**config.mk**
```make
export PLATFORM = ihp-sg13g2
export DESIGN_NAME = lcd_scanout_reader
export DESIGN_NICKNAME = d
export VERILOG_FILES = /design/src/rtl/lcd_pkg.sv /design/src/rtl/lcd_sync_counter.sv /design/src/rtl/lcd_scanout_reader.sv
export SDC_FILE = /design/constraint.sdc
export NUM_CORES = 1
export LEC_CHECK = 0
export BUFFER_PORTS_ARGS = -buffer_cell sg13g2_buf_2
export CAP_MARGIN = 20
export CORE_MARGIN = 25
export CORE_UTILIZATION = 59
export DETAILED_ROUTE_END_ITERATION = 8
export PLACE_DENSITY = 0.88
export SYNTH_ARGS = -nofsm -noshare
export SYNTH_HDL_FRONTEND = slang
export SYNTH_SLANG_ARGS = --single-unit
```
**constraint.sdc**
```tcl
create_clock -name clk_lcd -period 3.55 [get_ports clk_lcd]
set_input_delay 0.71 -clock clk_lcd [delete_from_list [all_inputs] [get_ports clk_lcd]]
set_output_delay 0.71 -clock clk_lcd [all_outputs]
set_load 0.01 [all_outputs]
```
**src/rtl/lcd_pkg.sv**
```systemverilog
// rtl/lcd_pkg.sv - shared timing defaults, state encoding and pin bundle for the LCD scanout reader
package lcd_pkg;

    localparam int CNT_W = 11;
    localparam int RGB_W = 24;

    localparam int DEF_H_SYNC      = 41;
    localparam int DEF_H_BP        = 2;
    localparam int DEF_H_ACTIVE    = 480;
    localparam int DEF_H_FP        = 2;
    localparam int DEF_V_SYNC      = 10;
    localparam int DEF_V_BP        = 2;
    localparam int DEF_V_ACTIVE    = 272;
    localparam int DEF_V_FP        = 4;
    localparam int DEF_START_LEVEL = 8;

    localparam int H_TOTAL = DEF_H_SYNC + DEF_H_BP + DEF_H_ACTIVE + DEF_H_FP;
    localparam int V_TOTAL = DEF_V_SYNC + DEF_V_BP + DEF_V_ACTIVE + DEF_V_FP;

    typedef enum logic [1:0] {
        ST_OFF   = 2'd0,
        ST_PRIME = 2'd1,
        ST_RUN   = 2'd2
    } lcd_state_e;

    // Everything that changes on a pixel tick, registered as one bundle.
    typedef struct packed {
        logic             hsync_n;
        logic             vsync_n;
        logic             den;
        logic [RGB_W-1:0] rgb;
    } lcd_pins_t;

    localparam lcd_pins_t PINS_IDLE = '{hsync_n: 1'b1, vsync_n: 1'b1, den: 1'b0, rgb: 24'd0};

    // Half-open interval test [lo, hi).
    function automatic logic in_range(input logic [CNT_W-1:0] cnt,
                                      input logic [CNT_W-1:0] lo,
                                      input logic [CNT_W-1:0] hi);
        return (cnt >= lo) && (cnt < hi);
    endfunction

endpackage

```
**src/rtl/lcd_sync_counter.sv**
```systemverilog
// rtl/lcd_sync_counter.sv - horizontal/vertical pixel counters with region decode for panel timing
module lcd_sync_counter
    import lcd_pkg::*;
#(
    parameter int H_SYNC   = DEF_H_SYNC,
    parameter int H_BP     = DEF_H_BP,
    parameter int H_ACTIVE = DEF_H_ACTIVE,
    parameter int H_FP     = DEF_H_FP,
    parameter int V_SYNC   = DEF_V_SYNC,
    parameter int V_BP     = DEF_V_BP,
    parameter int V_ACTIVE = DEF_V_ACTIVE,
    parameter int V_FP     = DEF_V_FP
) (
    input  logic             clk_lcd,
    input  logic             rst,
    input  logic             tick,
    input  logic             hold,
    output logic [CNT_W-1:0] hCount,
    output logic [CNT_W-1:0] vCount,
    output logic             wrap,
    output logic             inHActive,
    output logic             inVActive,
    output logic             inHSync,
    output logic             inVSync
);

    localparam logic [CNT_W-1:0] H_SYNC_HI = CNT_W'(H_SYNC);
    localparam logic [CNT_W-1:0] H_ACT_LO  = CNT_W'(H_SYNC + H_BP);
    localparam logic [CNT_W-1:0] H_ACT_HI  = CNT_W'(H_SYNC + H_BP + H_ACTIVE);
    localparam logic [CNT_W-1:0] H_LAST    = CNT_W'(H_SYNC + H_BP + H_ACTIVE + H_FP - 1);
    localparam logic [CNT_W-1:0] V_SYNC_HI = CNT_W'(V_SYNC);
    localparam logic [CNT_W-1:0] V_ACT_LO  = CNT_W'(V_SYNC + V_BP);
    localparam logic [CNT_W-1:0] V_ACT_HI  = CNT_W'(V_SYNC + V_BP + V_ACTIVE);
    localparam logic [CNT_W-1:0] V_LAST    = CNT_W'(V_SYNC + V_BP + V_ACTIVE + V_FP - 1);

    logic [CNT_W-1:0] h_cnt_q, h_cnt_d;
    logic [CNT_W-1:0] v_cnt_q, v_cnt_d;
    logic             h_last, v_last;

    assign h_last = (h_cnt_q == H_LAST);
    assign v_last = (v_cnt_q == V_LAST);
    assign wrap   = tick && !hold && h_last && v_last;

    always_comb begin
        h_cnt_d = h_cnt_q;
        v_cnt_d = v_cnt_q;
        if (hold) begin
            h_cnt_d = '0;
            v_cnt_d = '0;
        end else if (tick) begin
            if (h_last) begin
                h_cnt_d = '0;
                v_cnt_d = v_last ? '0 : v_cnt_q + CNT_W'(1);
            end else begin
                h_cnt_d = h_cnt_q + CNT_W'(1);
            end
        end
    end

    always_ff @(posedge clk_lcd or negedge rst) begin
        if (!rst) begin
            h_cnt_q <= '0;
            v_cnt_q <= '0;
        end else begin
            h_cnt_q <= h_cnt_d;
            v_cnt_q <= v_cnt_d;
        end
    end

    assign hCount    = h_cnt_q;
    assign vCount    = v_cnt_q;
    assign inHSync   = (h_cnt_q < H_SYNC_HI);
    assign inVSync   = (v_cnt_q < V_SYNC_HI);
    assign inHActive = in_range(h_cnt_q, H_ACT_LO, H_ACT_HI);
    assign inVActive = in_range(v_cnt_q, V_ACT_LO, V_ACT_HI);

endmodule

```
**src/rtl/lcd_scanout_reader.sv**
```systemverilog
// rtl/lcd_scanout_reader.sv - FWFT pixel FIFO reader driving RGB parallel panel timing and data pins
module lcd_scanout_reader
    import lcd_pkg::*;
#(
    parameter int H_SYNC      = DEF_H_SYNC,
    parameter int H_BP        = DEF_H_BP,
    parameter int H_ACTIVE    = DEF_H_ACTIVE,
    parameter int H_FP        = DEF_H_FP,
    parameter int V_SYNC      = DEF_V_SYNC,
    parameter int V_BP        = DEF_V_BP,
    parameter int V_ACTIVE    = DEF_V_ACTIVE,
    parameter int V_FP        = DEF_V_FP,
    parameter int START_LEVEL = DEF_START_LEVEL
) (
    input  logic             clk_lcd,
    input  logic             rst,
    input  logic             enable,
    input  logic             clearUnderflow,
    input  logic             bufferEmpty,
    input  logic [7:0]       bufferSize,
    input  logic [RGB_W-1:0] fifoData,
    output logic             readEn,
    output logic [7:0]       red,
    output logic [7:0]       green,
    output logic [7:0]       blue,
    output logic             dclk,
    output logic             disp,
    output logic             hsync,
    output logic             vsync,
    output logic             den,
    output logic             frameStart,
    output logic             underflow
);

    localparam logic [7:0] START_LVL = 8'(START_LEVEL);

    lcd_state_e       state_q;
    logic             phase_q;
    logic             disp_q;
    logic             frame_start_q;
    logic             underflow_q, underflow_d;
    lcd_pins_t        pins_q, pins_d;

    logic [CNT_W-1:0] h_count, v_count;
    logic             wrap;
    logic             in_h_active, in_v_active, in_h_sync, in_v_sync;
    logic             run, tick, pix_active, at_origin, underflow_set;

    assign run        = (state_q == ST_RUN);
    assign tick       = phase_q;
    assign pix_active = in_h_active && in_v_active;
    assign at_origin  = (h_count == '0) && (v_count == '0);

    lcd_sync_counter #(
        .H_SYNC   (H_SYNC),
        .H_BP     (H_BP),
        .H_ACTIVE (H_ACTIVE),
        .H_FP     (H_FP),
        .V_SYNC   (V_SYNC),
        .V_BP     (V_BP),
        .V_ACTIVE (V_ACTIVE),
        .V_FP     (V_FP)
    ) u_sync_counter (
        .clk_lcd   (clk_lcd),
        .rst       (rst),
        .tick      (tick && run),
        .hold      (!run),
        .hCount    (h_count),
        .vCount    (v_count),
        .wrap      (wrap),
        .inHActive (in_h_active),
        .inVActive (in_v_active),
        .inHSync   (in_h_sync),
        .inVSync   (in_v_sync)
    );

    // FWFT: the head word is valid while non-empty and is consumed on the pop edge.
    assign readEn        = tick && pix_active && !bufferEmpty && run;
    assign underflow_set = tick && pix_active && bufferEmpty && run;

    always_comb begin
        underflow_d = underflow_q;
        if (underflow_set) begin
            underflow_d = 1'b1;
        end else if (clearUnderflow) begin
            underflow_d = 1'b0;
        end
    end

    always_comb begin
        pins_d         = PINS_IDLE;
        pins_d.hsync_n = !in_h_sync;
        pins_d.vsync_n = !in_v_sync;
        pins_d.den     = pix_active;
        pins_d.rgb     = readEn ? fifoData : '0;
    end

    always_ff @(posedge clk_lcd or negedge rst) begin
        if (!rst) begin
            state_q       <= ST_OFF;
            phase_q       <= 1'b0;
            disp_q        <= 1'b0;
            frame_start_q <= 1'b0;
            underflow_q   <= 1'b0;
            pins_q        <= PINS_IDLE;
        end else begin
            underflow_q   <= underflow_d;
            frame_start_q <= 1'b0;
            unique case (state_q)
                ST_OFF: begin
                    phase_q <= 1'b0;
                    pins_q  <= PINS_IDLE;
                    disp_q  <= enable;
                    if (enable) begin
                        state_q <= ST_PRIME;
                    end
                end
                ST_PRIME: begin
                    pins_q <= PINS_IDLE;
                    if (!enable) begin
                        state_q <= ST_OFF;
                        disp_q  <= 1'b0;
                        phase_q <= 1'b0;
                    end else begin
                        phase_q <= ~phase_q;
                        // Enter RUN on a tick edge so every frame starts with dclk low.
                        if (tick && at_origin && (bufferSize >= START_LVL)) begin
                            state_q       <= ST_RUN;
                            frame_start_q <= 1'b1;
                        end
                    end
                end
                ST_RUN: begin
                    phase_q <= ~phase_q;
                    if (tick) begin
                        if (wrap && !enable) begin
                            state_q <= ST_OFF;
                            disp_q  <= 1'b0;
                            phase_q <= 1'b0;
                            pins_q  <= PINS_IDLE;
                        end else begin
                            pins_q        <= pins_d;
                            frame_start_q <= wrap;
                        end
                    end
                end
                default: begin
                    state_q <= ST_OFF;
                    disp_q  <= 1'b0;
                    phase_q <= 1'b0;
                    pins_q  <= PINS_IDLE;
                end
            endcase
        end
    end

    assign red        = pins_q.rgb[23:16];
    assign green      = pins_q.rgb[15:8];
    assign blue       = pins_q.rgb[7:0];
    assign hsync      = pins_q.hsync_n;
    assign vsync      = pins_q.vsync_n;
    assign den        = pins_q.den;
    assign dclk       = phase_q;
    assign disp       = disp_q;
    assign frameStart = frame_start_q;
    assign underflow  = underflow_q;

endmodule
```
After elaboration in Yosys (flattened, before gate mapping)
Index checks and enable logic that the tools add are counted.

Bits in registers: 55. Bits in latches: 0. Bits in writable memories: 0. Bits in read-only memories: 0. Bits of input ports: 37. Word-level logic and storage cells: 91. Memories: 0.

Add/subtract/negate cells: 2. $mul: 0. Divide/modulo/power cells: 0. Order comparisons: 7. Eq/ne operators: 11. Shift-type cells: 0. Mux-type cells: 32. Bitwise operators: 1. Reduce and logical (&&, ||, !) cells: 27.

Operator list (count): $mux W27 (3); $mux W11 (7); $mux W24 (1); $add A11 B1 Y11 const B (2); $logic_not A11 Y1 (2); $logic_and A1 B1 Y1 (16); $mux W1 (12); $eq A11 B10 Y1 const B (1); $eq A11 B9 Y1 const B (1); $ge A11 B4 Y1 const B (1); $ge A11 B6 Y1 const B (1); $lt A11 B10 Y1 const B (1); $lt A11 B4 Y1 const B (1); $lt A11 B6 Y1 const B (1); $lt A11 B9 Y1 const B (1); $mux W2 (5); $ge A8 B4 Y1 const B (1); $ne A2 B1 Y1 const B (3); $ne A2 B2 Y1 const B (3); $pmux W2 S3 (1); $logic_not A1 Y1 (4); $pmux W1 S2 (2); $reduce_and A4 Y1 (1); $ne A3 B3 Y1 const B (1); other kinds (8) (8).

Logic depth before layout (Yosys ltp)
Gate-level depths: netlist of the first run.

Word-level depth: 10. Mapped depth: 8.

By module
A second synthesis of the first run with hierarchy kept.

Cell total of the unflattened synthesis: 296. Area, all modules: 5249.0 um2.

Modules (own cells, without submodules): lcd_scanout_reader (times used 1, cells an instance 134, area each 2674.4 um2, seq. area each 1616.6 um2); lcd_sync_counter (times used 1, cells an instance 162, area each 2574.6 um2, seq. area each 1077.8 um2).

Worst setup path before layout of the first run
No wires, ideal clock.

Path type: input-to-output. From: in bufferEmpty. To: out readEn. Arrival time: 1.010 ns. Data required time: 2.840 ns. Setup slack: 1.830 ns. Stages on the path: 4. Path buffers: 2. Cells stage by stage: inv_1 and3_1 buf_8 buf_16.

Longest elaborated chain between the ends: 3.

RTL lines: start: declaration (line lcd_scanout_reader.sv:19) `input logic bufferEmpty,`; $logic_not A1 Y1 (line lcd_scanout_reader.sv:78) `assign readEn = tick && pix_active && !bufferEmpty && run;`; $logic_and A1 B1 Y1 (2 in a row) (line lcd_scanout_reader.sv:78); end: declaration (line lcd_scanout_reader.sv:22) `output logic readEn,`.

No other way between the ends.

Final worst setup path of the first run
From: reg state_q[1]. To: out readEn.

Longest elaborated chain between the ends: 2.

RTL lines: start: declaration (line lcd_scanout_reader.sv:37) `lcd_state_e state_q;`; start signal: assignment (line lcd_scanout_reader.sv:100) `state_q <= ST_OFF;`; start signal: assignment (line lcd_scanout_reader.sv:115) `state_q <= ST_PRIME;`; start signal: assignment (line lcd_scanout_reader.sv:121) `state_q <= ST_OFF;`; $eq A2 B2 Y1 (line lcd_scanout_reader.sv:49) `assign run = (state_q == ST_RUN);`; $logic_and A1 B1 Y1 (line lcd_scanout_reader.sv:78).

No other way between the ends.

==> results of run 1 <==
[Yosys cell counts (3+ instances only)]
library cell / n
a21o_1: 28
a21oi_1: 11
and2_1: 33
and3_1: 5
and4_1: 3
buf_1: 6
buf_16: 3
dfrbpq_1: 55
inv_1: 9
nand2_1: 10
nand2b_1: 7
nand3_1: 11
nand4_1: 9
nor2_1: 28
nor2b_1: 3
nor3_1: 5
nor4_1: 5
o21ai_1: 9
xnor2_1: 3
xor2_1: 13
[cells by family (layout without fill, tap and decap cells)]
family                 Yosys count  count (layout)
AO/OA/AOI/OAI                   51              51
XOR/XNOR                        16              16
buffers and inverters           23             107
flip-flops                      55              55
AND/OR/NAND/NOR                129             129
[placed cells by master (no fill, tap or decap), types with 3 or more instances in the layout]
cell	count
a21o_1	28
a21oi_1	11
and2_1	33
and3_1	5
and4_1	3
buf_1	23
buf_2	65
buf_4	9
dfrbpq_1	55
inv_1	10
nand2_1	10
nand2b_1	7
nand3_1	11
nand4_1	9
nor2_1	28
nor2b_1	3
nor3_1	5
nor4_1	5
o21ai_1	9
xnor2_1	3
xor2_1	13
[state kept, by name, summed over array words and instances (netlist names)]
name	flops
hsync	1
green	8
state_q	2
u_sync_counter.hCount	11
disp	1
blue	8
dclk	1
u_sync_counter.vCount	11
den	1
vsync	1
frameStart	1
red	8
underflow	1
[layout make-up]
| cell class | count | area (sq um) | area share (%) |
|---|---|---|---|
| Multi-Input combinational cell | 196 | 2034 | 35.87 |
| Inverter | 9 | 48.99 | 0.8640 |
| Sequential cell | 55 | 2694 | 47.52 |
| Timing Repair Buffer | 88 | 756.6 | 13.34 |
| Clock buffer | 9 | 130.6 | 2.304 |
| Clock inverter | 1 | 5.443 | 0.09600 |
[power breakdown]
part	switching [mW]	total [mW]	internal, mW
Sequential	0.00870	0.859	0.851
Combinational	0.0481	0.0829	0.0348
Clock	0.122	0.217	0.0943
Total	0.179	1.16	0.980
[final timing paths]
path	end	cells past startpoint	start
worst max-delay path	readEn	5	state_q[1]
worst min-delay path	hsync	2	hsync
worst max register to register	blue[7]	7	state_q[1]
worst min register to register	hsync	2	hsync
max in group asynchronous	blue[1]	4	rst
min in group asynchronous	u_sync_counter.vCount[7]	1	rst
[through the flow]
stage / cell area, sq um / util (%) / setup WS, ns / power (mW)
CTS: 5670 / 68.17 / 1.458 / 1.165
global placement: 5534 / 66.54 / 1.723 / 0.9504
detailed placement: 5534 / 66.54 / 1.708 / 0.9539
finish: 5670 / 68.17 / 1.482 / 1.159
floorplan: 5037 / - / 1.830 / 0.9134
global route: 5670 / 68.17 / 1.290 / 1.196
[metal layers]
metal / share of wire (%) / track usage (%)
Metal4: 2.5 / 0.06993
Metal3: 46 / 9.830
Metal5: 0 / 0
Metal2: 52 / 16.85
[tightest hold or removal path, cell delays in order (launching register included)]
cell and delay [ns]:
dfrbpq_1 0.19, nand2b_1 0.04, a21oi_1 0.05
==> metrics.md, run 1 <==
| Metric | Value |
|---|---|
| Area Overhead vs Synth | 12.57% |
| Core region area | 0.008317 sq mm |
| Cell leakage power | 200.1 nW |
| Req. time, crit path | 2.84 ns |
| Synth area leaders | dfrbpq_1, a21o_1, and2_1, nor2_1, xor2_1 |
| Hold slack | 0.3181 ns |
| Clock Sinks | 55 |
| Outcome | complete, no violations |
| Fillcell total | 374 |
| CTS buffer count | 9 |
| Seq/Total Area, Yosys | 53.49% |
| Flops & latches, synth | 55 |
| Yosys warning total | 1 |
| Max incr delay on CP | 0.26 ns |
| Clock Path Buffers | 2 |
| Compound-cell area share of the yosys netlist | 11.45% |
| Clock transition at path regs | 0.05 ns |
| Post-synth top area share | 53.49% |
| First-pass iteration count of the detailed router | 4 |
| Worst path bufs/invs | 1 |
| HP Class | register to register |
| Initial Util | 60.56% |
| Post-synth top flop | dfrbpq_1 |
| Max Cap Violations | 0 |
| Main combinational cell family by area after synthesis | simple AND/OR/NAND/NOR gates |
| Maximum clock frequency | 0.4835 GHz |
| Critical Path AT | 1.36 ns |
| Fin cells | 358 |
| Row cnt | 24 |
| Min Tclk post-route | 2.068 ns |
| Hpwl dp | 7353 um |
| WL final | 9336 um |
| RSZ-0062 raised after global routing | false |
| Die Ht | 142.4 um |
| Area leader, netlist | dfrbpq_1 |
| Critical path class | register to primary output |
| Pwr/cell area | 204.4 mW/mm^2 |
| Root buffer selected by CTS | buf_4 |
| # setup viols final | 0 |
| H-tree depth | 3 |
| Period utilisation layout | 58.26% |
| Die Area | 0.02028 sq mm |
| Mapped Cells | 274 |
| RD Place Congestion | 0.5510 |
| Maximum number of pins on one net before global-route repair | 9 |
| Delay-heaviest family, CP | simple AND/OR/NAND/NOR gates |
| Port bufs | 65 |
| PostCTS Resize Cnt | 0 |
| Final Skew | 0.004989 ns |
| Mapped Area | 0.005037 sq mm |
| Nets@finish | 396 |
| Total congestion overflow | 0 |
| Initial DRC count | 182 |
| CP endpoint kind | primary output |
| Crit start category | register |
| Via count of the routed design | 2187 |
| Die X | 142.4 um |
| TritonCTS clock tree | built |
| Mapped Nets | 311 |
| Dpl cells | 348 |
| Ant diodes | 0 |
| Metal2 WL | 4839 um |
| Post-CTS Setup Inserts | 0 |
| Cell variety after synth | 31 |
| # DRC | 0 |
| Vias/cell | 6.109 |
| Clk Latency, worst-skew pair | 0.24 ns |
| Number of antenna violations at the first check in global routing | 0 |
| Final hold violation count | 0 |
| Mean Syn Cell Area | 18.38 sq um |
| Worst slew pin tran | 0.2797 ns |
| Pins over their fanout limit | 0 |
| Critical-path top delay cell | and3_1 |
| XOR/XNOR share of the synthesized area | 4.611% |
| Post-synthesis mux area share | 0% |
| Layout cell share with drive strength beyond 1 | 22.35% |
| Worst vdd ir | 2.571 mV |
| CP cell instances | nor2b_2, nand4_1, nor4_1, and3_1, buf_2 |
| First-pass GRT wire length | 14450 um |
| Tapcells | 0 |
| Post-synthesis simple-gate area fraction | 24.32% |
| Final ANT Viol Nets | 0 |
| Vias in the first global route | 2238 |
| Routed length per instance | 26.08 um |
| Hold-fix buffers, CTS | 0 |
| Setup TNS Final | 0 ns |
| WL Metal4 | 233 um |
| DR WL Metal3 | 4263 um |
| IO Count | 69 |
| GR Util All Layers | 6.478% |
| Worst slew margin | 88.84% |
| Flop-to-flop setup slack | 1.89 ns |
| Fin. max-slew vios | 0 |
| CP Max Fanout | 6 |
Note: power is estimated with default switching activity, not from simulation.
==> run 2: changes to the inputs <==
CORE_UTILIZATION = 54   (was 59)
PLACE_DENSITY = 0.81   (was 0.88)
clock period = 2.1 ns   (was 3.55 ns; I/O delays follow)
==> metrics.md, run 2 (synthesized netlist as in run 1, its figures left out) <==
| Metric | Value |
|---|---|
| # setup viols final | 0 (unchanged) |
| Vias in the first global route | 2312 (+3.3%) |
| Post-CTS Setup Inserts | 0 (unchanged) |
| Min Tclk post-route | 1.785 ns |
| First-pass iteration count of the detailed router | 4 (unchanged) |
| Hold-fix buffers, CTS | 0 (unchanged) |
| Cell leakage power | 237.3 nW (+19%) |
| Worst slew margin | 89.32% (+0.48 points) |
| CTS buffer count | 9 (unchanged) |
| Die Ht | 146.6 um (+2.9%) |
| Period utilisation layout | 85.02% |
| # DRC | 0 (unchanged) |
| Area Overhead vs Synth | 12.57% (unchanged) |
| Commonest non-fill, non-tap cell in the layout | buf_2 |
| Vias/cell | 6.142 (+0.55%) |
| First-pass GRT wire length | 14700 um (+1.7%) |
| Hold slack | 0.3042 ns (-0.01397 ns) |
| Crit start category | register |
| Maximum number of pins on one net before global-route repair | 9 (unchanged) |
| H-tree depth | 3 (unchanged) |
| DR WL Metal3 | 4433 um (+4.0%) |
| Port bufs | 65 (unchanged) |
| Row cnt | 25 (+4.2%) |
| Clock Sinks | 55 (unchanged) |
| Initial DRC count | 121 (-34%) |
| RSZ-0062 raised after global routing | false |
| WL final | 9123 um (-2.3%) |
| Routed length per instance | 25.48 um (-2.3%) |
| Metal2 WL | 4542 um (-6.1%) |
| Nets@finish | 396 (unchanged) |
| GR Util All Layers | 5.915% (-0.56 points) |
| Number of antenna violations at the first check in global routing | 0 (unchanged) |
| Clock Path Buffers | 2 (unchanged) |
| Initial Util | 55.52% (-5.0 points) |
| Pwr/cell area | 346.0 mW/mm^2 (+69%) |
| Clk Latency, worst-skew pair | 0.22 ns (-0.02 ns) |
| Layout cell share with drive strength beyond 1 | 22.35% (unchanged) |
| Maximum clock frequency | 0.5601 GHz |
| Final Skew | 0.001448 ns (-0.003541 ns) |
| Clock transition at path regs | 0.05 ns (about the same) |
| HP Class | register to register |
| Pins over their fanout limit | 0 (unchanged) |
| Ant diodes | 0 (unchanged) |
| Setup TNS Final | 0 ns (unchanged) |
| Worst vdd ir | 1.770 mV (-31%) |
| Req. time, crit path | 1.68 ns (-1.16 ns) |
| IO Count | 69 (unchanged) |
| Outcome | complete, no violations |
| Max Cap Violations | 0 (unchanged) |
| CP endpoint kind | primary output |
| Final ANT Viol Nets | 0 (unchanged) |
| Critical Path AT | 1.37 ns (about the same) |
| RD Place Congestion | 0.5669 (+2.9%) |
| TritonCTS clock tree | built |
| Total congestion overflow | 0 (unchanged) |
| PostCTS Resize Cnt | 0 (unchanged) |
| Tapcells | 0 (unchanged) |
| Hpwl dp | 7222 um (-1.8%) |
| Worst slew pin tran | 0.2678 ns (-0.01196 ns) |
| CP Max Fanout | 6 (unchanged) |
| Root buffer selected by CTS | buf_4 |
| Core region area | 0.009072 sq mm (+9.1%) |
| Die Area | 0.02149 sq mm (+6.0%) |
| Commonest non-fill, non-tap cells in the layout | buf_2, dfrbpq_1, and2_1 |
| Fin. max-slew vios | 0 (unchanged) |
| Final hold violation count | 0 (unchanged) |
| Via count of the routed design | 2199 (+0.55%) |
| WL Metal4 | 148 um (-36%) |
| Die X | 146.6 um (+2.9%) |
| DR top layer | Metal4 |
| Critical path class | register to primary output |
[run 2: cell counts in the layout (fill, tap and decap cells not counted)]
No cell type changed its count.
[run 2: final timing paths]
path / startpoint / end / slack [ns] / cells past startpoint
worst max register to register: state_q[1] / green[4] / 0.46 / 7
max in group asynchronous: rst / green[5] / 1.17 / 3
worst min register to register: vsync / vsync / 0.30 / 2
worst max-delay path: state_q[1] / readEn / 0.31 / 5
worst min-delay path: vsync / vsync / 0.30 / 2
min in group asynchronous: rst / frameStart / 0.42 / 1
[run 2: report_power, final]
part / switching, mW / internal (mW)
registers: 0.0155 / 1.44
clock network: 0.208 / 0.160
logic: 0.0819 / 0.0588
[run 2: through the flow]
stage               setup slack [ns]  util [%]  total power, mW  cell area [sq um]  instances
floorplan                     0.7334         -            1.544               5037        274
global placement              0.4760     61.00            1.611               5534        348
detailed placement            0.4598     61.00            1.615               5534        348
CTS                           0.2788     62.50            1.974               5670        358
global route                  0.1440     62.50            2.031               5670        358
finish                        0.3146     62.50            1.962               5670        358
[run 2: metal layers]
layer   vias to the layer above  GRT usage (%)
Metal5                        -              0
Metal2                      999          14.49
Metal3                       46          9.703
Metal4                        0              0
Metal1                     1154              -
[run 2: cell type report]
cell class | instances | area [sq um]
clock buffers | 9 | 130.6
multi-input cells | 196 | 2034
flip-flops and latches | 55 | 2694
clock inverters | 1 | 5.443
repair buffers | 88 | 756.6
fillers | 473 | 3402
inverters | 9 | 48.99
[run 2: worst max-delay path, stage by stage, from the launching register on]
cell and delay (ns):
dfrbpq_1 0.23, nor2b_2 0.18, nand4_1 0.13, nor4_1 0.22
and3_1 0.26, buf_2 0.12
==> run 3: changes to the inputs <==
CORE_UTILIZATION = 55   (was 54)
PLACE_DENSITY = 0.82   (was 0.81)
SYNTH_HIERARCHICAL = 1   (was not set)
==> metrics.md, run 3 <==
| Metric | Value |
|---|---|
| GRT Metal4 Usage | 0.08453% (+0.085 points) |
| Util after Layout | 65.90% (+3.4 points) |
| Cell variety after synth | 31 (unchanged) |
| Final Skew | 0.004573 ns (+0.003125 ns) |
| Commonest non-fill, non-tap cells in the layout | buf_2, dfrbpq_1, buf_1 |
| Area leader, netlist | dfrbpq_1 |
| Post-synthesis simple-gate area fraction | 27.55% (+3.2 points) |
| Critical path class | register to register |
| Vias in the first global route | 2480 (+7.3%) |
| WHS Endpoint | underflow |
| Commonest cells post-synth | dfrbpq_1, and2_1, a21o_1 |
| Period utilisation layout | 91.83% (+6.8 points) |
| Synth area leaders | dfrbpq_1, a21o_1, and2_1, a21oi_1, mux2_1 |
| Mapped Nets | 333 (+7.1%) |
| Worst slew pin tran | 0.3656 ns (+0.09785 ns) |
| XOR/XNOR share of the synthesized area | 2.212% (-2.4 points) |
| Mapped Area | 0.005249 sq mm (+4.2%) |
| Die Ht | 147.7 um (+0.76%) |
| Metal2 usage in global routing | 15.24% (+0.75 points) |
| End of the worst register-to-register path | blue[7] |
| Via count of the routed design | 2417 (+9.9%) |
| Min Tclk post-route | 1.928 ns (+0.1431 ns) |
| Routed length per instance | 25.71 um (+0.88%) |
| Tapcells | 0 (unchanged) |
| Max Cap Violations | 0 (unchanged) |
| Post-synthesis mux area share | 2.420% (+2.4 points) |
| Worst slew margin | 85.42% (-3.9 points) |
| Clock Sinks | 55 (unchanged) |
| Fin. max-slew vios | 0 (unchanged) |
| Placement Setup Slack | 0.2567 ns (-0.2030 ns) |
| Nets@finish | 430 (+8.6%) |
| Hold-fix buffers, CTS | 0 (unchanged) |
| Compound-cell area share of the yosys netlist | 11.96% (+0.50 points) |
| Core region area | 0.009163 sq mm (+1.0%) |
| Clk Latency, worst-skew pair | 0.23 ns (about the same) |
| Row cnt | 25 (unchanged) |
| Die Area | 0.02181 sq mm (+1.5%) |
| First-pass GRT wire length | 15750 um (+7.2%) |
| Cell leakage power | 227.3 nW (-4.2%) |
| Reg2reg start | u_sync_counter/hCount[6] |
| GR Util All Layers | 6.361% (+0.45 points) |
| HP Start | underflow |
| Final hold violation count | 0 (unchanged) |
| Seq/Total Area, Yosys | 51.33% (-2.2 points) |
| WL final | 10080 um (+10%) |
| First-pass iteration count of the detailed router | 4 (unchanged) |
| H-tree depth | 3 (unchanged) |
| CP Max Fanout | 8 (+2) |
| CTS buffer count | 9 (unchanged) |
| Area Overhead vs Synth | 15.04% |
| Port bufs | 65 (unchanged) |
| Critical Path AT | 2.04 ns (+0.67 ns) |
| Mapped Cells | 296 (+8.0%) |
| Post-synth top flop | dfrbpq_1 |
| Hpwl dp | 8145 um (+13%) |
| Req. time, crit path | 2.22 ns (+0.54 ns) |
| IO Count | 69 (unchanged) |
| Reg2reg path depth | 9 (+2) |
| TritonCTS clock tree | built |
| Total congestion overflow | 0 (unchanged) |
| Flop-to-flop setup slack | 0.17 ns (-0.29 ns) |
| Yosys warning total | 4 (+3) |
| Mean Syn Cell Area | 17.73 sq um (-3.5%) |
| Post-route setup slack | 0.1715 ns (-0.1431 ns) |
| Number of antenna violations at the first check in global routing | 0 (unchanged) |
| Clock Path Buffers | 2 (unchanged) |
| Pins over their fanout limit | 0 (unchanged) |
| Clock transition at path regs | 0.05 ns (about the same) |
| Hold Path Depth | 2 (unchanged) |
| Setup TNS Final | 0 ns (unchanged) |
| CP endpoint kind | register |
| # DRC | 0 (unchanged) |
| Commonest non-fill, non-tap cell in the layout | buf_2 |
| Maximum number of pins on one net before global-route repair | 9 (unchanged) |
| Final ANT Viol Nets | 0 (unchanged) |
| Worst vdd ir | 3.779 mV (+110%) |
| Flops & latches, synth | 55 (unchanged) |
| Maximum clock frequency | 0.5185 GHz (-7.4%) |
| Die X | 147.7 um (+0.76%) |
| Layout cell share with drive strength beyond 1 | 21.43% (-0.92 points) |
| Main combinational cell family by area after synthesis | simple AND/OR/NAND/NOR gates |
| Pwr/cell area | 322.7 mW/mm^2 (-6.7%) |
| Initial Util | 57.29% (+1.8 points) |
| Outcome | complete, no violations |
| RSZ-0062 raised after global routing | false |
| Root buffer selected by CTS | buf_4 |
| Initial DRC count | 207 (+71%) |
| Ant diodes | 0 (unchanged) |
| Layer with the highest usage | Metal2 |
| Vias/cell | 6.166 (+0.38%) |
| Post-synth top area share | 51.33% (-2.2 points) |
| Most frequent cell after synthesis | dfrbpq_1 |
| Routing usage on Metal3 | 10.63% (+0.93 points) |
| RD Place Congestion | 0.5828 (+2.8%) |
| Crit start category | register |
| HP Class | register to register |
| # setup viols final | 0 (unchanged) |
| Fillcell total | 450 (-4.9%) |
==> run 3: cell types whose count changed in the layout (fill, tap and decap cells not counted), moves of 4 or more <==
cell,change
nor2_1,-12
buf_1,+11
nor2b_1,+11
mux2_1,+7
xor2_1,-7
a21oi_1,+6
and2_1,-4
nand2b_1,+4
==> run 3: logic make-up after synthesis <==
logic type | after synthesis
AND/OR/NAND/NOR | 145
AO/OA/AOI/OAI | 58
flip-flops | 55
buffers and inverters | 23
XOR/XNOR | 8
multiplexers | 7
==> run 3: what timing repair did <==
action                                  in CTS  in global routing
setup buffers                                0                  1
endpoints found under the setup margin       0                  1
gates resized for setup                      0                  0
==> run 3: how the worst max path moves through the flow <==
stage,startpoint,endpoint,slack [ns],depth (start not counted)
6_report,u_sync_counter/hCount[6],blue[7],0.17,9
5_1_grt,u_sync_counter/hCount[5],blue[7],0.05,9
4_1_cts,u_sync_counter/hCount[6],readEn,0.16,8
3_5_place_dp,u_sync_counter/vCount[6],blue[7],0.26,8
3_3_place_gp,u_sync_counter/vCount[6],green[2],0.30,8
2_1_floorplan,dclk,blue[0],0.34,10
==> run 3: critical path, cell delays in order (launching register included) <==
cell	delay [ns]
dfrbpq_1	0.26
nor4_1	0.19
nand2b_1	0.09
and2_1	0.09
nor4_1	0.18
nand4_1	0.16
buf_1	0.11
nor4_2	0.33
buf_1	0.25
a21o_1	0.16
==> run 3: where the power goes <==
group	internal, mW	total [mW]	switching (mW)
sequential	1.44	1.45	0.0121
combinational	0.0588	0.134	0.0755
clock	0.159	0.366	0.206
total	1.65	1.95	0.294
==> run 3: final cells by class <==
| class | instances | area, sq um | area share, % |
|---|---|---|---|
| sequential | 55 | 2694 | 44.62 |
| inverter | 10 | 54.43 | 0.9014 |
| clock inverter | 1 | 5.443 | 0.09014 |
| multi-input combinational | 218 | 2317 | 38.37 |
| clock buffer | 9 | 130.6 | 2.163 |
| timing repair buffer | 99 | 836.4 | 13.85 |
==> run 3: through the flow <==
stage / hold WS (ns) / power [mW] / cell area [sq um] / instances
after floorplan: 0.2790 / 1.539 / 5249 / 296
after global placement: 0.2722 / 1.600 / 5895 / 381
after detailed placement: 0.2823 / 1.604 / 5895 / 381
after CTS: 0.2978 / 1.961 / 6031 / 391
after global routing: 0.3212 / 2.014 / 6038 / 392
final: 0.2982 / 1.948 / 6038 / 392
==> run 3: per-layer routing <==
layer	part of all wire [%]	wire (um)
Metal4	2.4	244
Metal2	50	5028
Metal3	48	4804
Metal5	0	0
